File: src/rtl/vga_pkg.sv
// vga_pkg: shared VGA timing constants and the layout tracker FSM state type
package vga_pkg;
  localparam int VGA_VER_RES = 480;
  localparam int VGA_HOR_RES = 640;
  typedef enum logic [1:0] {IDLE, LATCH, DIVIDE, READY} layout_state_t;
endpackage

File: src/rtl/seq_divider.sv
// seq_divider: restoring shift-subtract divider, one quotient bit per cycle
module seq_divider #(
  parameter int W = 9
) (
  input  logic         clk,
  input  logic         rst,
  input  logic         start,
  input  logic [W-1:0] dividend,
  input  logic [W-1:0] divisor,
  output logic         busy,
  output logic         done,
  output logic [W-1:0] quotient,
  output logic [W-1:0] remainder
);
  localparam int CW = $clog2(W + 1);
  logic [CW-1:0] cnt;
  logic [W-1:0] dvs;
  logic [W:0] shifted, trial;
  assign shifted = {remainder, quotient[W-1]};
  assign trial = shifted - {1'b0, dvs};
  // quotient doubles as the dividend shift register; start always restarts
  always_ff @(posedge clk or posedge rst) begin
    if (rst) begin
      busy <= 1'b0;
      done <= 1'b0;
      cnt <= '0;
      dvs <= '0;
      quotient <= '0;
      remainder <= '0;
    end else if (start) begin
      busy <= 1'b1;
      done <= 1'b0;
      cnt <= CW'(W);
      dvs <= divisor;
      quotient <= dividend;
      remainder <= '0;
    end else if (busy) begin
      remainder <= trial[W] ? shifted[W-1:0] : trial[W-1:0];
      quotient <= {quotient[W-2:0], ~trial[W]};
      cnt <= cnt - CW'(1);
      busy <= cnt != CW'(1);
      done <= cnt == CW'(1);
    end else begin
      done <= 1'b0;
    end
  end
endmodule

File: src/rtl/channel_layout_tracker.sv
// channel_layout_tracker: per-frame channel height divide and per-line channel tracking
module channel_layout_tracker
  import vga_pkg::*;
#(
  parameter int MAX_CHAN_COUNT = 10,
  parameter int VER_RES = VGA_VER_RES,
  parameter int OFFSET = 0,
  parameter int CHAN_W = $clog2(MAX_CHAN_COUNT),
  parameter int ROW_W = $clog2(VER_RES)
) (
  input  logic                      clk,
  input  logic                      reset,
  input  logic [MAX_CHAN_COUNT-1:0] channel_enable,
  input  logic                      frame_start,
  input  logic                      row_start,
  input  logic [ROW_W-1:0]          pixel_row,
  output logic                      layout_valid,
  output logic                      is_channel,
  output logic [CHAN_W-1:0]         channel_number,
  output logic [ROW_W-1:0]          channel_height,
  output logic [ROW_W-1:0]          channel_offset,
  output logic [ROW_W-1:0]          row_in_channel
);
  localparam int CNT_W = CHAN_W + 1;
  localparam logic [ROW_W-1:0] SPAN = ROW_W'(VER_RES - OFFSET);
  localparam logic [ROW_W-1:0] FIRST = ROW_W'(OFFSET);
  localparam logic [ROW_W:0] FIRST_X = (ROW_W + 1)'(OFFSET);
  localparam logic [ROW_W:0] ONE_X = 1;
  function automatic logic [CNT_W-1:0] popcount(input logic [MAX_CHAN_COUNT-1:0] v);
    popcount = '0;
    for (int i = 0; i < MAX_CHAN_COUNT; i++) popcount = popcount + CNT_W'(v[i]);
  endfunction
  function automatic logic [CHAN_W-1:0] next_bit(input logic [MAX_CHAN_COUNT-1:0] v, input int from);
    next_bit = '0;
    for (int i = MAX_CHAN_COUNT - 1; i >= 0; i--) if (v[i] && i >= from) next_bit = CHAN_W'(i);
  endfunction
  layout_state_t state, next_state;
  logic [MAX_CHAN_COUNT-1:0] en_q;
  logic [CNT_W-1:0] chan_count, vis;
  logic ch_q, div_done, div_busy_unused;
  logic [ROW_W-1:0] div_quo, div_rem_unused;
  logic before_first, more_rows;
  assign layout_valid = state == READY;
  assign is_channel = ch_q && layout_valid;
  assign before_first = {1'b0, pixel_row} + ONE_X <= FIRST_X;
  assign more_rows = {1'b0, row_in_channel} + ONE_X < {1'b0, channel_height};
  seq_divider #(.W(ROW_W)) u_div (
    .clk(clk),
    .rst(reset),
    .start(state == LATCH),
    .dividend(SPAN),
    .divisor(ROW_W'(popcount(channel_enable))),
    .busy(div_busy_unused),
    .done(div_done),
    .quotient(div_quo),
    .remainder(div_rem_unused)
  );
  // state register
  always_ff @(posedge clk or posedge reset) begin
    if (reset) state <= IDLE;
    else state <= next_state;
  end
  // frame_start restarts from any state, including mid-divide
  always_comb begin
    next_state = frame_start ? LATCH :
                 (state == LATCH) ? DIVIDE :
                 (state == DIVIDE && div_done) ? READY : state;
  end
  // per-frame layout: latched enables, channel count and resulting height
  always_ff @(posedge clk or posedge reset) begin
    if (reset) begin
      en_q <= '0;
      chan_count <= '0;
      channel_height <= '0;
    end else if (state == LATCH) begin
      en_q <= channel_enable;
      chan_count <= popcount(channel_enable);
      channel_height <= '0;
    end else if (state == DIVIDE && div_done) begin
      channel_height <= (chan_count == '0) ? '0 : div_quo;
    end
  end
  // line-by-line tracking; remainder rows after the last channel stay unassigned
  always_ff @(posedge clk or posedge reset) begin
    if (reset) begin
      ch_q <= 1'b0;
      vis <= '0;
      channel_number <= '0;
      channel_offset <= '0;
      row_in_channel <= '0;
    end else if (state != READY) begin
      ch_q <= 1'b0;
      vis <= '0;
    end else if (row_start) begin
      if (chan_count == '0 || before_first) begin
        ch_q <= 1'b0;
      end else if (pixel_row == FIRST) begin
        ch_q <= 1'b1;
        vis <= '0;
        channel_offset <= FIRST;
        row_in_channel <= '0;
        channel_number <= next_bit(en_q, 0);
      end else if (vis == chan_count) begin
        ch_q <= 1'b0;
      end else if (more_rows) begin
        row_in_channel <= row_in_channel + ROW_W'(1);
      end else begin
        vis <= vis + CNT_W'(1);
        ch_q <= vis + CNT_W'(1) != chan_count;
        row_in_channel <= '0;
        channel_offset <= channel_offset + channel_height;
        channel_number <= next_bit(en_q, int'(channel_number) + 1);
      end
    end
  end
endmodule

File: config.mk
export PLATFORM = ihp-sg13g2
export DESIGN_NAME = channel_layout_tracker
export DESIGN_NICKNAME = d
export VERILOG_FILES = /design/src/rtl/vga_pkg.sv /design/src/rtl/seq_divider.sv /design/src/rtl/channel_layout_tracker.sv
export SDC_FILE = /design/constraint.sdc
export NUM_CORES = 1
export LEC_CHECK = 0
export BUFFER_PORTS_ARGS = -buffer_cell sg13g2_buf_2
export CAP_MARGIN = 5
export CORE_MARGIN = 22
export CORE_UTILIZATION = 55
export CTS_BUF_LIST = sg13g2_buf_2
export DETAILED_ROUTE_END_ITERATION = 16
export MAX_ROUTING_LAYER = Metal4
export PLACE_DENSITY = 0.88
export SLEW_MARGIN = 20
export SYNTH_ARGS = -nofsm -noshare
export SYNTH_HDL_FRONTEND = slang
export SYNTH_SLANG_ARGS = --single-unit
File: constraint.sdc
create_clock -name clk -period 1.6 [get_ports clk]
set_input_delay 0.08 -clock clk [delete_from_list [all_inputs] [get_ports clk]]
set_output_delay 0.08 -clock clk [all_outputs]
set_load 0.005 [all_outputs]
Yosys cells after proc, flatten, opt, wreduce, memory -nomap -nowiden

Cells that the tools add are included.
Widths: inputs -> output; s select.

$add $sub $neg: 17
Multiply operators: 0
Div/mod/pow operators: 0
$lt $le $gt $ge: 12
Equality and inequality tests: 14
Shift-type cells: 0
Muxes and demuxes: 58
Bitwise gates (word level): 3
Reductions and logical operators: 23

Operators with widths:

| operator             | count |
|---|---|
| $mux 9               | 14 |
| $mux 4               | 25 |
| $mux 5               | 6 |
| $add 5x1->5          | 5 |
| $add 9x1->10 const B | 2 |
| $ge 3x5->1 const A   | 4 |
| $logic_and 1x1->1    | 12 |
| $ge 1x5->1 const A   | 2 |
| $ge 2x5->1 const A   | 2 |
| $ge 4x5->1 const A   | 2 |
| $le 10x1->1 const B  | 1 |
| $lt 10x9->1          | 1 |
| $mux 1               | 10 |
| $sub 10x5->10        | 1 |
| $add 9x1->9 const B  | 1 |
| $add 9x9->9          | 1 |
| $logic_not 9->1      | 1 |
| $reduce_and 4->1     | 2 |
| $mux 2               | 3 |
| $ne 2x2->1 const B   | 3 |
| $reduce_bool 2->1    | 3 |
| $add 4x1->5          | 1 |
| $add 4x1->5 const B  | 1 |
| $add 5x1->5 const B  | 1 |
| other kinds (20)     | 23 |

Flip-flop bits (word level): 78
Bits in latches: 0
RAM bits: 0
Bits in read-only memories: 0
Bits of input ports: 23
Output and inout port bits: 33
Word-level logic and storage cells: 141
Memories: 0

Depth between registers and ports, before layout

Gate-level depths: netlist of the first run.

Depth after elaboration: 16
Mapped depth: 13
Mapped depth without buffers: 9

Modules after synthesis

From an unflattened synthesis of the first run, not the netlist that was laid out.

Cell total of the unflattened synthesis: 744
Area total of the unflattened synthesis: 10466.7 um^2

By module, submodules not included:

| module                 | times used | cells an instance | area each (um^2) |
|---|---|---|---|
| channel_layout_tracker | 1          | 501               | 6876.0 |
| seq_divider            | 1          | 243               | 3590.7 |

Least setup slack after synthesis of the first run

OpenSTA, ideal clock, no wires.

Kind: reg-to-reg
From: reg row_in_channel[3]
To: reg channel_offset[7]
Library setup time: 0.120 ns
Arrival: 1.452 ns
Data required time: 1.480 ns
Path slack: 0.027 ns
Stages on the path, launching flop included: 13
Cells stage by stage: dfrbpq_1 > buf_4 > and4_1 > nand3_1 > xor2_1 > a22oi_1 > nand3_1 > a21o_1 > buf_4 > a21oi_2 > buf_4 > nand3_1 > nand3b_1

Cells in the longest elaborated chain, start to end: 4

Ends and longest elaborated chain:

| item                       | line                          | source |
|---|---|---|
| start, declared            | channel_layout_tracker.sv:22  | `output logic [ROW_W-1:0] row_in_channel` |
| start signal, assigned     | channel_layout_tracker.sv:106 | `row_in_channel <= row_in_channel + ROW_W'(1);` |
| $add 9x1->10               | channel_layout_tracker.sv:46  | `assign more_rows = {1'b0, row_in_channel} + ONE_X < {1'b0, channel_height};` |
| $lt 10x9->1                | channel_layout_tracker.sv:46  |  |
| $ne 2x1->1 (no line)       | -                             |  |
| $reduce_and 5->1 (no line) | -                             |  |
| end signal, assigned       | channel_layout_tracker.sv:111 | `channel_offset <= channel_offset + channel_height;` |
| end, declared              | channel_layout_tracker.sv:21  | `output logic [ROW_W-1:0] channel_offset,` |

No other way between the ends.
A chain may end at the register's enable or synchronous reset.

Worst setup path after layout of the first run

From: reg row_in_channel[1]
To: reg channel_offset[4]

Same word-level chain as after synthesis.

==> results of run 1 <==
==> final timing paths <==
path,startpoint,to,slack [ns],cells after the start
worst max-delay path,row_in_channel[1]$_DFFE_PP0P_,channel_offset[4]$_DFFE_PP0P_,-0.13,12
worst max register to register,row_in_channel[1]$_DFFE_PP0P_,channel_offset[4]$_DFFE_PP0P_,-0.13,12
min in group asynchronous,reset,u_div.quotient[8]$_DFFE_PP0P_,0.36,3
worst min-delay path,channel_enable[9],en_q[9]$_DFFE_PP0P_,0.06,4
max in group asynchronous,reset,row_in_channel[1]$_DFFE_PP0P_,0.66,5
worst min register to register,u_div.quotient[6]$_DFFE_PP0P_,channel_height[6]$_DFFE_PP0P_,0.32,2
==> power groups by stage <==
stage / clock [W] / combinational [W] / sequential [W]
2_1_floorplan: 0 / 0.00144 / 0.00342
3_3_place_gp: 0 / 0.00175 / 0.00351
3_5_place_dp: 0 / 0.00185 / 0.00353
4_1_cts: 0.000636 / 0.00187 / 0.00349
5_1_grt: 0.000704 / 0.00220 / 0.00355
6_report: 0.000623 / 0.00199 / 0.00351
==> repair_timing <==
| item | 4_1_cts | 5_1_grt |
|---|---|---|
| hold endpoints to repair | 7 | 0 |
| setup buffers | 28 | 30 |
| hold buffers | 6 | 0 |
| setup endpoints to repair | 23 | 33 |
| pin swaps | 10 | 25 |
| gates resized for setup | 6 | 21 |
==> placed cells by master, fill, tap and decap left out, types with 4 or more instances in the layout <==
master,synthesis,routed
nand3_1,28,28
or3_1,5,5
nor2b_1,12,9
o21ai_1,72,72
or2_1,11,11
inv_1,56,58
a221oi_1,9,9
buf_2,8,83
nand4_1,8,8
buf_1,28,120
nor3_2,2,5
a21o_1,18,17
nand2b_1,12,12
nor4_1,11,11
a21oi_1,48,46
a22oi_1,25,25
nand2_1,68,67
nor2_1,43,42
mux2_1,10,10
buf_8,5,4
and2_1,17,17
nand3b_1,5,5
dfrbpq_1,77,69
dfrbpq_2,0,8
nor3_1,16,13
xor2_1,12,12
dlygate4sd3_1,0,6
a21oi_2,3,5
and3_1,4,4
xnor2_1,30,30
==> critical path: cells and delay by family, from the launching register on <==
kind,cells,cell delay [ns]
DFF,1,0.22
xor gates and xnor gates,1,0.17
and+or+nand+nor,4,0.50
buffers and inverters,3,0.30
AOI/OAI and AO/OA,4,0.44
==> logic make-up (layout without fill, tap and decap cells) <==
group	count (synthesis)	count (layout)	share of synthesized area, %
flops	77	77	39.9
xor+xnor	42	42	6.45
compound gates	175	175	18.7
buf+inv	106	277	8.95
simple gates	251	251	23.4
mux	13	13	2.56
==> registers in the layout, indices dropped and copies added, names as in the netlist, 5 cells and up <==
signal and flops:
channel_height 9, channel_offset 9, en_q 10, row_in_channel 9
u_div.quotient 9, u_div.remainder 9, vis 5
==> metrics by stage <==
step           cells  area (sq um)  hold slack (ns)  setup TNS, ns
6_report         835         10900           0.0621          -1.74
3_3_place_gp     757         10100            0.200              0
5_1_grt          835         10900           0.0445          -4.63
4_1_cts          811         10600           0.0460              0
2_1_floorplan    664          9450            0.133              0
3_5_place_dp     757         10100            0.205         -0.787
==> routing by layer <==
metal / routed length (um) / part of all wire [%] / vias to the layer above / GRT usage, %
Metal5: 0 / 0 / - / -
Metal3: 7930 / 41 / 263 / 12.0
Metal4: 1180 / 6.1 / 0 / 0.237
Metal2: 10200 / 53 / 2414 / 22.4
Metal1: - / - / 2664 / -
==> layout make-up <==
cell class,count,area [sq um]
Timing Repair Buffer,199,1710
Inverter,58,321
Clock buffer,17,154
Sequential cell,77,3790
Clock inverter,3,16.3
Fill cell,838,5910
Multi-Input combinational cell,481,4880
==> flow_summary.html, run 1 <==
<table>
<tr><th>Metric</th><th>Value</th></tr>
<tr><th colspan="2">Floorplanning</th></tr>
<tr><td>Height of the die</td><td>175 um</td></tr>
<tr><td>Initial Util</td><td>56.3%</td></tr>
<tr><td>Floorplan die area</td><td>30600 sq um</td></tr>
<tr><td>Number of well taps</td><td>0</td></tr>
<tr><td>Horizontal extent of the die</td><td>175 um</td></tr>
<tr><td>Total core area</td><td>16800 sq um</td></tr>
<tr><td>Number of I/O pins</td><td>56</td></tr>
<tr><td>Row Count</td><td>34</td></tr>
<tr><th colspan="2">Power</th></tr>
<tr><td>Switching part of the total</td><td>28.9%</td></tr>
<tr><td>Total leakage power</td><td>435 nW</td></tr>
<tr><td>Clock Power Share</td><td>10.2%</td></tr>
<tr><td>Internal power of the cells</td><td>0.00435 W</td></tr>
<tr><td>Peak supply drop</td><td>0.00402 V</td></tr>
<tr><td>Power per standard cell area</td><td>563 nW/um^2</td></tr>
<tr><td>Combinational power share</td><td>32.5%</td></tr>
<tr><td>Sw power</td><td>0.00177 W</td></tr>
<tr><td>Portion of total power attributed to sequential cells</td><td>57.3%</td></tr>
<tr><td>Total power of the final layout</td><td>0.00612 W</td></tr>
<tr><th colspan="2">Status</th></tr>
<tr><td>Violations in the final reports</td><td>max-fanout violations, negative setup slack</td></tr>
<tr><td>Run status</td><td>complete, but fails checks</td></tr>
<tr><th colspan="2">Synth</th></tr>
<tr><td>Main flop type after synthesis</td><td>dfrbpq_1</td></tr>
<tr><td>Area leader, netlist</td><td>dfrbpq_1</td></tr>
<tr><td>Proportion of synthesized chip area in sequential cells</td><td>39.9%</td></tr>
<tr><td>Register bit total from synthesis</td><td>77</td></tr>
<tr><td>Most frequent cell after synthesis</td><td>dfrbpq_1</td></tr>
<tr><td>Gate count of the mapped netlist</td><td>664</td></tr>
<tr><td>Most instantiated cells after synthesis</td><td>dfrbpq_1, o21ai_1, nand2_1, inv_1, a21oi_1</td></tr>
<tr><td>Post-synth cell types</td><td>38</td></tr>
<tr><td>Synthesized area divided by synthesized cell count</td><td>14.2 sq um</td></tr>
<tr><td>Cell Area, Synth</td><td>9450 sq um</td></tr>
<tr><td>Largest cells by area after synthesis</td><td>dfrbpq_1, o21ai_1, nand2_1, xnor2_1, a21oi_1</td></tr>
<tr><td>Proportion of netlist area held by the largest area contributor</td><td>39.9%</td></tr>
<tr><td>Syn nets</td><td>687</td></tr>
<tr><td>Warnings from Yosys</td><td>1</td></tr>
<tr><th colspan="2">Route</th></tr>
<tr><td>Average detailed-routed wire length per instance</td><td>23.1 um</td></tr>
<tr><td>Initial DRC count</td><td>340</td></tr>
<tr><td>Antenna-violating nets left</td><td>0</td></tr>
<tr><td>Number of remaining DRC errors</td><td>0</td></tr>
<tr><td>Vias post-DR</td><td>5341</td></tr>
<tr><td>Routed vias/inst</td><td>6.40</td></tr>
<tr><td>Wire length after detailed routing</td><td>19.3 mm</td></tr>
<tr><td>Pre-antenna DRT Iters</td><td>4</td></tr>
<tr><th colspan="2">Clock tree</th></tr>
<tr><td>CTS H-tree depth</td><td>4</td></tr>
<tr><td>Master cell of the clock root buffer</td><td>buf_2</td></tr>
<tr><td>CTS tree</td><td>built</td></tr>
<tr><td>TritonCTS sink count</td><td>77</td></tr>
<tr><td>Buffer levels on the longest clock path</td><td>2</td></tr>
<tr><td>Worst skew pair latency</td><td>0.33 ns</td></tr>
<tr><td>Total clock buffers created by CTS</td><td>17</td></tr>
<tr><td>Clock slew at the register clock pins of the worst setup and hold paths</td><td>0.06 ns</td></tr>
<tr><th colspan="2">GRT</th></tr>
<tr><td>Combined global-route utilization of all metal layers</td><td>11.6%</td></tr>
<tr><td>Via count of the first global-routing pass</td><td>5022</td></tr>
<tr><td>Overflow left after global routing</td><td>0</td></tr>
<tr><td>Initial antenna violation count</td><td>0</td></tr>
<tr><td>Wire length of the first global-routing pass</td><td>30.7 mm</td></tr>
<tr><td>Pin count of the biggest net entering global routing</td><td>17</td></tr>
<tr><th colspan="2">Placement</th></tr>
<tr><td>Post-placement setup slack</td><td>-0.0830 ns</td></tr>
<tr><td>Sum of net half-perimeters after detailed placement</td><td>14.5 mm</td></tr>
<tr><td>Number of I/O port buffers</td><td>55</td></tr>
<tr><td>GP Congestion</td><td>0.683</td></tr>
<tr><th colspan="2">Setup path</th></tr>
<tr><td>Crit path cell chain</td><td>buf_8, nand3_1, xor2_1, and2_1, o21ai_1, nand4_1, buf_1, a21o_1, a21oi_2, buf_2, and3_1, a21o_1</td></tr>
<tr><td>Cell repeated most along the worst path</td><td>a21o_1</td></tr>
<tr><td>Signal arrival time at the worst endpoint</td><td>1.95 ns</td></tr>
<tr><td>Category of the most critical setup path</td><td>register to register</td></tr>
<tr><td>Crit Path Max Fanout</td><td>5</td></tr>
<tr><td>Setup crit start kind</td><td>register</td></tr>
<tr><td>Crit end category</td><td>register</td></tr>
<tr><td>Required arrival time at the worst endpoint</td><td>1.82 ns</td></tr>
<tr><td>Crit-path max cell delay</td><td>0.22 ns</td></tr>
<tr><td>Library cell contributing the largest single delay on the critical path</td><td>dfrbpq_2</td></tr>
<tr><th colspan="2">Timing</th></tr>
<tr><td>Max-slew headroom</td><td>88.2%</td></tr>
<tr><td>Final critical-path share of the clock period</td><td>108%</td></tr>
<tr><td>Count of final max-slew check failures</td><td>0</td></tr>
<tr><td>Setup repair after global routing missed its margin</td><td>true</td></tr>
<tr><td>Fmax</td><td>0.578 GHz</td></tr>
<tr><td>Setup skew after layout</td><td>0.0140 ns</td></tr>
<tr><td>Final count of negative-setup-slack endpoints</td><td>25</td></tr>
<tr><td>Final setup margin</td><td>-0.131 ns</td></tr>
<tr><td>Hold violation count in the final report</td><td>0</td></tr>
<tr><td>Tmin final</td><td>1.73 ns</td></tr>
<tr><td>Pins over their fanout limit</td><td>1</td></tr>
<tr><td>Worst Tran Pin Value</td><td>0.295 ns</td></tr>
<tr><th colspan="2">Cells and area</th></tr>
<tr><td>Final nets</td><td>857</td></tr>
<tr><td>Number of diodes added for antenna fixing</td><td>0</td></tr>
<tr><td>Share of post-route cells with drive strength above 1</td><td>15.1%</td></tr>
<tr><td>Layout area overhead</td><td>15.0%</td></tr>
<tr><td>Post-layout util</td><td>64.8%</td></tr>
<tr><th colspan="2">Job</th></tr>
<tr><td>Maximum capacitance violations</td><td>0</td></tr>
<tr><th colspan="2">Min path</th></tr>
<tr><td>Min-Delay Path Class</td><td>input port to register</td></tr>
</table>
No activity file was read; power rests on OpenSTA's default activity.
==> run 2: changes to the inputs <==
Settings changed: SYNTH_HIERARCHICAL from default to 1.
==> flow_summary.html, run 2 <==
<table>
<tr><th>Metric</th><th>Value</th></tr>
<tr><th colspan="2">Min path</th></tr>
<tr><td>Min-Delay Path Class</td><td>input port to async pin</td></tr>
<tr><th colspan="2">Timing</th></tr>
<tr><td>Final count of negative-setup-slack endpoints</td><td>4 (-84%)</td></tr>
<tr><td>Final setup margin</td><td>-0.0174 ns (+0.113 ns)</td></tr>
<tr><td>Fmax</td><td>0.618 GHz (+7.0%)</td></tr>
<tr><td>Pins over their fanout limit</td><td>1 (unchanged)</td></tr>
<tr><td>Count of final max-slew check failures</td><td>0 (unchanged)</td></tr>
<tr><td>Setup skew after layout</td><td>0.0157 ns (+0.00170 ns)</td></tr>
<tr><td>Tmin final</td><td>1.62 ns (-0.113 ns)</td></tr>
<tr><td>Max-slew headroom</td><td>90.4% (+2.2 points)</td></tr>
<tr><td>Worst Tran Pin Value</td><td>0.240 ns (-0.0553 ns)</td></tr>
<tr><td>Final critical-path share of the clock period</td><td>101% (-7.1 points)</td></tr>
<tr><td>Setup repair after global routing missed its margin</td><td>true</td></tr>
<tr><td>Worst hold slack across all endpoints</td><td>0.0769 ns (+0.0149 ns)</td></tr>
<tr><td>Hold violation count in the final report</td><td>0 (unchanged)</td></tr>
<tr><th colspan="2">Cells and area</th></tr>
<tr><td>Number of diodes added for antenna fixing</td><td>0 (unchanged)</td></tr>
<tr><td>Area taken by multi-input logic gates</td><td>5680 sq um (+16%)</td></tr>
<tr><td>Commonest cells after routing, fill and taps aside</td><td>buf_1, buf_2, o21ai_1, dfrbpq_1, inv_1</td></tr>
<tr><td>Register with the highest flop count</td><td>en_q</td></tr>
<tr><td>Most common library cell in the layout ignoring fill and taps</td><td>buf_1</td></tr>
<tr><td>Number of flip-flops under the largest register name</td><td>10 (unchanged)</td></tr>
<tr><td>Area of all sequential standard cells</td><td>4230 sq um (+12%)</td></tr>
<tr><td>Layout area overhead</td><td>17.0%</td></tr>
<tr><td>Post-layout util</td><td>65.4% (+0.59 points)</td></tr>
<tr><td>Final nets</td><td>945 (+10%)</td></tr>
<tr><td>Share of post-route cells with drive strength above 1</td><td>15.8% (+0.72 points)</td></tr>
<tr><td>Filler cell count</td><td>932 (+11%)</td></tr>
<tr><th colspan="2">Setup path</th></tr>
<tr><td>Crit end category</td><td>register</td></tr>
<tr><td>Crit Path Max Fanout</td><td>5 (unchanged)</td></tr>
<tr><td>Crit-path max cell delay</td><td>0.21 ns (about the same)</td></tr>
<tr><td>Library cell contributing the largest single delay on the critical path</td><td>dfrbpq_2</td></tr>
<tr><td>Count of buffer and inverter cells on the critical path</td><td>5 (+2)</td></tr>
<tr><td>Signal arrival time at the worst endpoint</td><td>1.83 ns (-0.12 ns)</td></tr>
<tr><td>Required arrival time at the worst endpoint</td><td>1.82 ns (about the same)</td></tr>
<tr><td>Cell repeated most along the worst path</td><td>buf_2</td></tr>
<tr><td>Crit path cell chain</td><td>nand4_1, buf_2, buf_8, nor3_2, buf_2, o21ai_1, a21oi_1, a22oi_1, and2_2, buf_8, nand2_2, buf_2, nand2_2, a21oi_2</td></tr>
<tr><td>Cell family with the largest share of critical-path delay</td><td>buffers and inverters</td></tr>
<tr><td>Setup crit start kind</td><td>register</td></tr>
<tr><td>Category of the most critical setup path</td><td>register to register</td></tr>
<tr><th colspan="2">Route</th></tr>
<tr><td>Length of routed Metal3 wiring</td><td>8.19 mm (+3.3%)</td></tr>
<tr><td>Vias post-DR</td><td>5734 (+7.4%)</td></tr>
<tr><td>Antenna-violating nets left</td><td>0 (unchanged)</td></tr>
<tr><td>Number of remaining DRC errors</td><td>0 (unchanged)</td></tr>
<tr><td>Pre-antenna DRT Iters</td><td>4 (unchanged)</td></tr>
<tr><td>Routed Metal4 length</td><td>1.07 mm (-8.9%)</td></tr>
<tr><td>Average detailed-routed wire length per instance</td><td>21.8 um (-5.4%)</td></tr>
<tr><td>Routed vias/inst</td><td>6.17 (-3.6%)</td></tr>
<tr><td>Wire length after detailed routing</td><td>20.3 mm (+5.4%)</td></tr>
<tr><td>Wire length on Metal2</td><td>11.0 mm (+8.6%)</td></tr>
<tr><td>Initial DRC count</td><td>347 (+2.1%)</td></tr>
<tr><th colspan="2">Floorplanning</th></tr>
<tr><td>Height of the die</td><td>182 um (+3.9%)</td></tr>
<tr><td>Total core area</td><td>18700 sq um (+12%)</td></tr>
<tr><td>Initial Util</td><td>55.8% (-0.46 points)</td></tr>
<tr><td>Number of well taps</td><td>0 (unchanged)</td></tr>
<tr><td>Floorplan die area</td><td>33100 sq um (+8.0%)</td></tr>
<tr><td>Horizontal extent of the die</td><td>182 um (+3.9%)</td></tr>
<tr><td>Number of I/O pins</td><td>56 (unchanged)</td></tr>
<tr><td>Row Count</td><td>36 (+5.9%)</td></tr>
<tr><th colspan="2">Synth</th></tr>
<tr><td>Most instantiated cells after synthesis</td><td>o21ai_1, dfrbpq_1, nand2_1, a21oi_1, inv_1</td></tr>
<tr><td>Largest cells by area after synthesis</td><td>dfrbpq_1, o21ai_1, a21oi_1, nand2_1, xnor2_1</td></tr>
<tr><td>Proportion of synthesized chip area in sequential cells</td><td>40.3% (+0.31 points)</td></tr>
<tr><td>Post-synth cell types</td><td>38 (unchanged)</td></tr>
<tr><td>Proportion of netlist area held by the largest area contributor</td><td>40.3% (+0.31 points)</td></tr>
<tr><td>Synthesized area divided by synthesized cell count</td><td>14.1 sq um (-1.1%)</td></tr>
<tr><td>Main flop type after synthesis</td><td>dfrbpq_1</td></tr>
<tr><td>Most frequent cell after synthesis</td><td>o21ai_1</td></tr>
<tr><td>Cell Area, Synth</td><td>10500 sq um (+11%)</td></tr>
<tr><td>Area leader, netlist</td><td>dfrbpq_1</td></tr>
<tr><td>Warnings from Yosys</td><td>4 (+3)</td></tr>
<tr><td>Gate count of the mapped netlist</td><td>744 (+12%)</td></tr>
<tr><td>Register bit total from synthesis</td><td>86 (+12%)</td></tr>
<tr><th colspan="2">Clock tree</th></tr>
<tr><td>Master cell of the clock root buffer</td><td>buf_2</td></tr>
<tr><td>Total clock buffers created by CTS</td><td>17 (unchanged)</td></tr>
<tr><td>CTS H-tree depth</td><td>4 (unchanged)</td></tr>
<tr><td>Buffer levels on the longest clock path</td><td>2 (unchanged)</td></tr>
<tr><td>TritonCTS sink count</td><td>86 (+12%)</td></tr>
<tr><td>CTS tree</td><td>built</td></tr>
<tr><td>Clock slew at the register clock pins of the worst setup and hold paths</td><td>0.08 ns (+0.02 ns)</td></tr>
<tr><td>Worst skew pair latency</td><td>0.34 ns (about the same)</td></tr>
<tr><th colspan="2">Power</th></tr>
<tr><td>Total leakage power</td><td>479 nW (+9.9%)</td></tr>
<tr><td>Peak supply drop</td><td>0.00714 V (+78%)</td></tr>
<tr><td>Total power of the final layout</td><td>0.00695 W (+14%)</td></tr>
<tr><td>Power per standard cell area</td><td>567 nW/um^2 (+0.73%)</td></tr>
<tr><th colspan="2">Placement</th></tr>
<tr><td>GP Congestion</td><td>0.656 (-4.0%)</td></tr>
<tr><td>Sum of net half-perimeters after detailed placement</td><td>15.0 mm (+3.3%)</td></tr>
<tr><td>Number of I/O port buffers</td><td>55 (unchanged)</td></tr>
<tr><th colspan="2">GRT</th></tr>
<tr><td>Overflow left after global routing</td><td>0 (unchanged)</td></tr>
<tr><td>Via count of the first global-routing pass</td><td>5343 (+6.4%)</td></tr>
<tr><td>Initial antenna violation count</td><td>0 (unchanged)</td></tr>
<tr><td>Pin count of the biggest net entering global routing</td><td>17 (unchanged)</td></tr>
<tr><td>Wire length of the first global-routing pass</td><td>31.6 mm (+3.1%)</td></tr>
<tr><td>Combined global-route utilization of all metal layers</td><td>11.0% (-0.61 points)</td></tr>
<tr><th colspan="2">Job</th></tr>
<tr><td>Maximum capacitance violations</td><td>0 (unchanged)</td></tr>
<tr><th colspan="2">Status</th></tr>
<tr><td>Run status</td><td>complete, but fails checks</td></tr>
<tr><td>Violations in the final reports</td><td>max-fanout violations, negative setup slack</td></tr>
</table>
## run 2: changes by cell type after synthesis, sizes merged, moves of 8 or more
cell and delta:
a21oi +10, a22oi -9, and2 +8, and3 +9, dfrbpq +9, nand2b +14
nor2 +10, nor3 +11, o21ai +17
## run 2: final timing paths
kind                                                    start                       endpoint  slack [ns]  cells past startpoint
worst max-delay path            row_in_channel[0]$_DFFE_PP0P_             vis[0]$_DFFE_PP0P_       -0.02                     14
worst min-delay path                                    reset             vis[0]$_DFFE_PP0P_        0.08                      2
worst max register to register  row_in_channel[0]$_DFFE_PP0P_             vis[0]$_DFFE_PP0P_       -0.02                     14
worst min register to register  u_div/quotient[4]$_DFFE_PP0P_  channel_height[4]$_DFFE_PP0P_        0.32                      2
max in group asynchronous                               reset  u_div/quotient[4]$_DFFE_PP0P_        1.06                      4
min in group clk                            channel_enable[7]            en_q[7]$_DFFE_PP0P_        0.09                      3
## run 2: metal layers
layer / part of all wire, % / track usage [%] / vias up
Metal1: - / - / 2974
Metal2: 54 / 20.9 / 2545
Metal3: 40 / 11.7 / 215
Metal4: 5.3 / 0.150 / 0
Metal5: 0 / - / -
## run 2: repair_timing
action,CTS,global route
pin swaps,2,40
hold buffers,8,0
endpoints found under the setup margin,12,36
setup buffers,3,22
endpoints found under the hold margin,9,0
resized for setup,4,52
## run 2: metrics by stage
step                setup slack, ns  cells  area (sq um)   TNS, ns
finish                      -0.0174    930         12300   -0.0455
global route                 -0.134    930         12300     -2.19
CTS                        -0.00374    908         11800  -0.00374
detailed placement          -0.0308    870         11400   -0.0356
global placement             0.0413    870         11400         0
floorplan                  0.000322    756         10600         0
## run 2: cells by family after synthesis
group | Yosys count | synth area share (%)
AOI/OAI and AO/OA | 192 | 18.1
xor gates and xnor gates | 37 | 5.13
buffers and inverters | 100 | 6.73
DFF | 86 | 40.3
muxes | 18 | 3.14
other | 2 | 0.139
and+or+nand+nor | 309 | 26.5
## run 2: final cells by class
class                           instances  area share, %
Inverter                               57           2.53
Timing Repair Buffer                  190           14.0
Clock buffer                           17           1.26
Clock inverter                         10          0.444
Tie cell                               14          0.829
Multi-Input combinational cell        556           46.4
Sequential cell                        86           34.5
## run 2: power breakdown
part,switching [W],internal [W]
sequential,0.000320,0.00351
clock,0.000485,0.000226
combinational,0.00128,0.00113
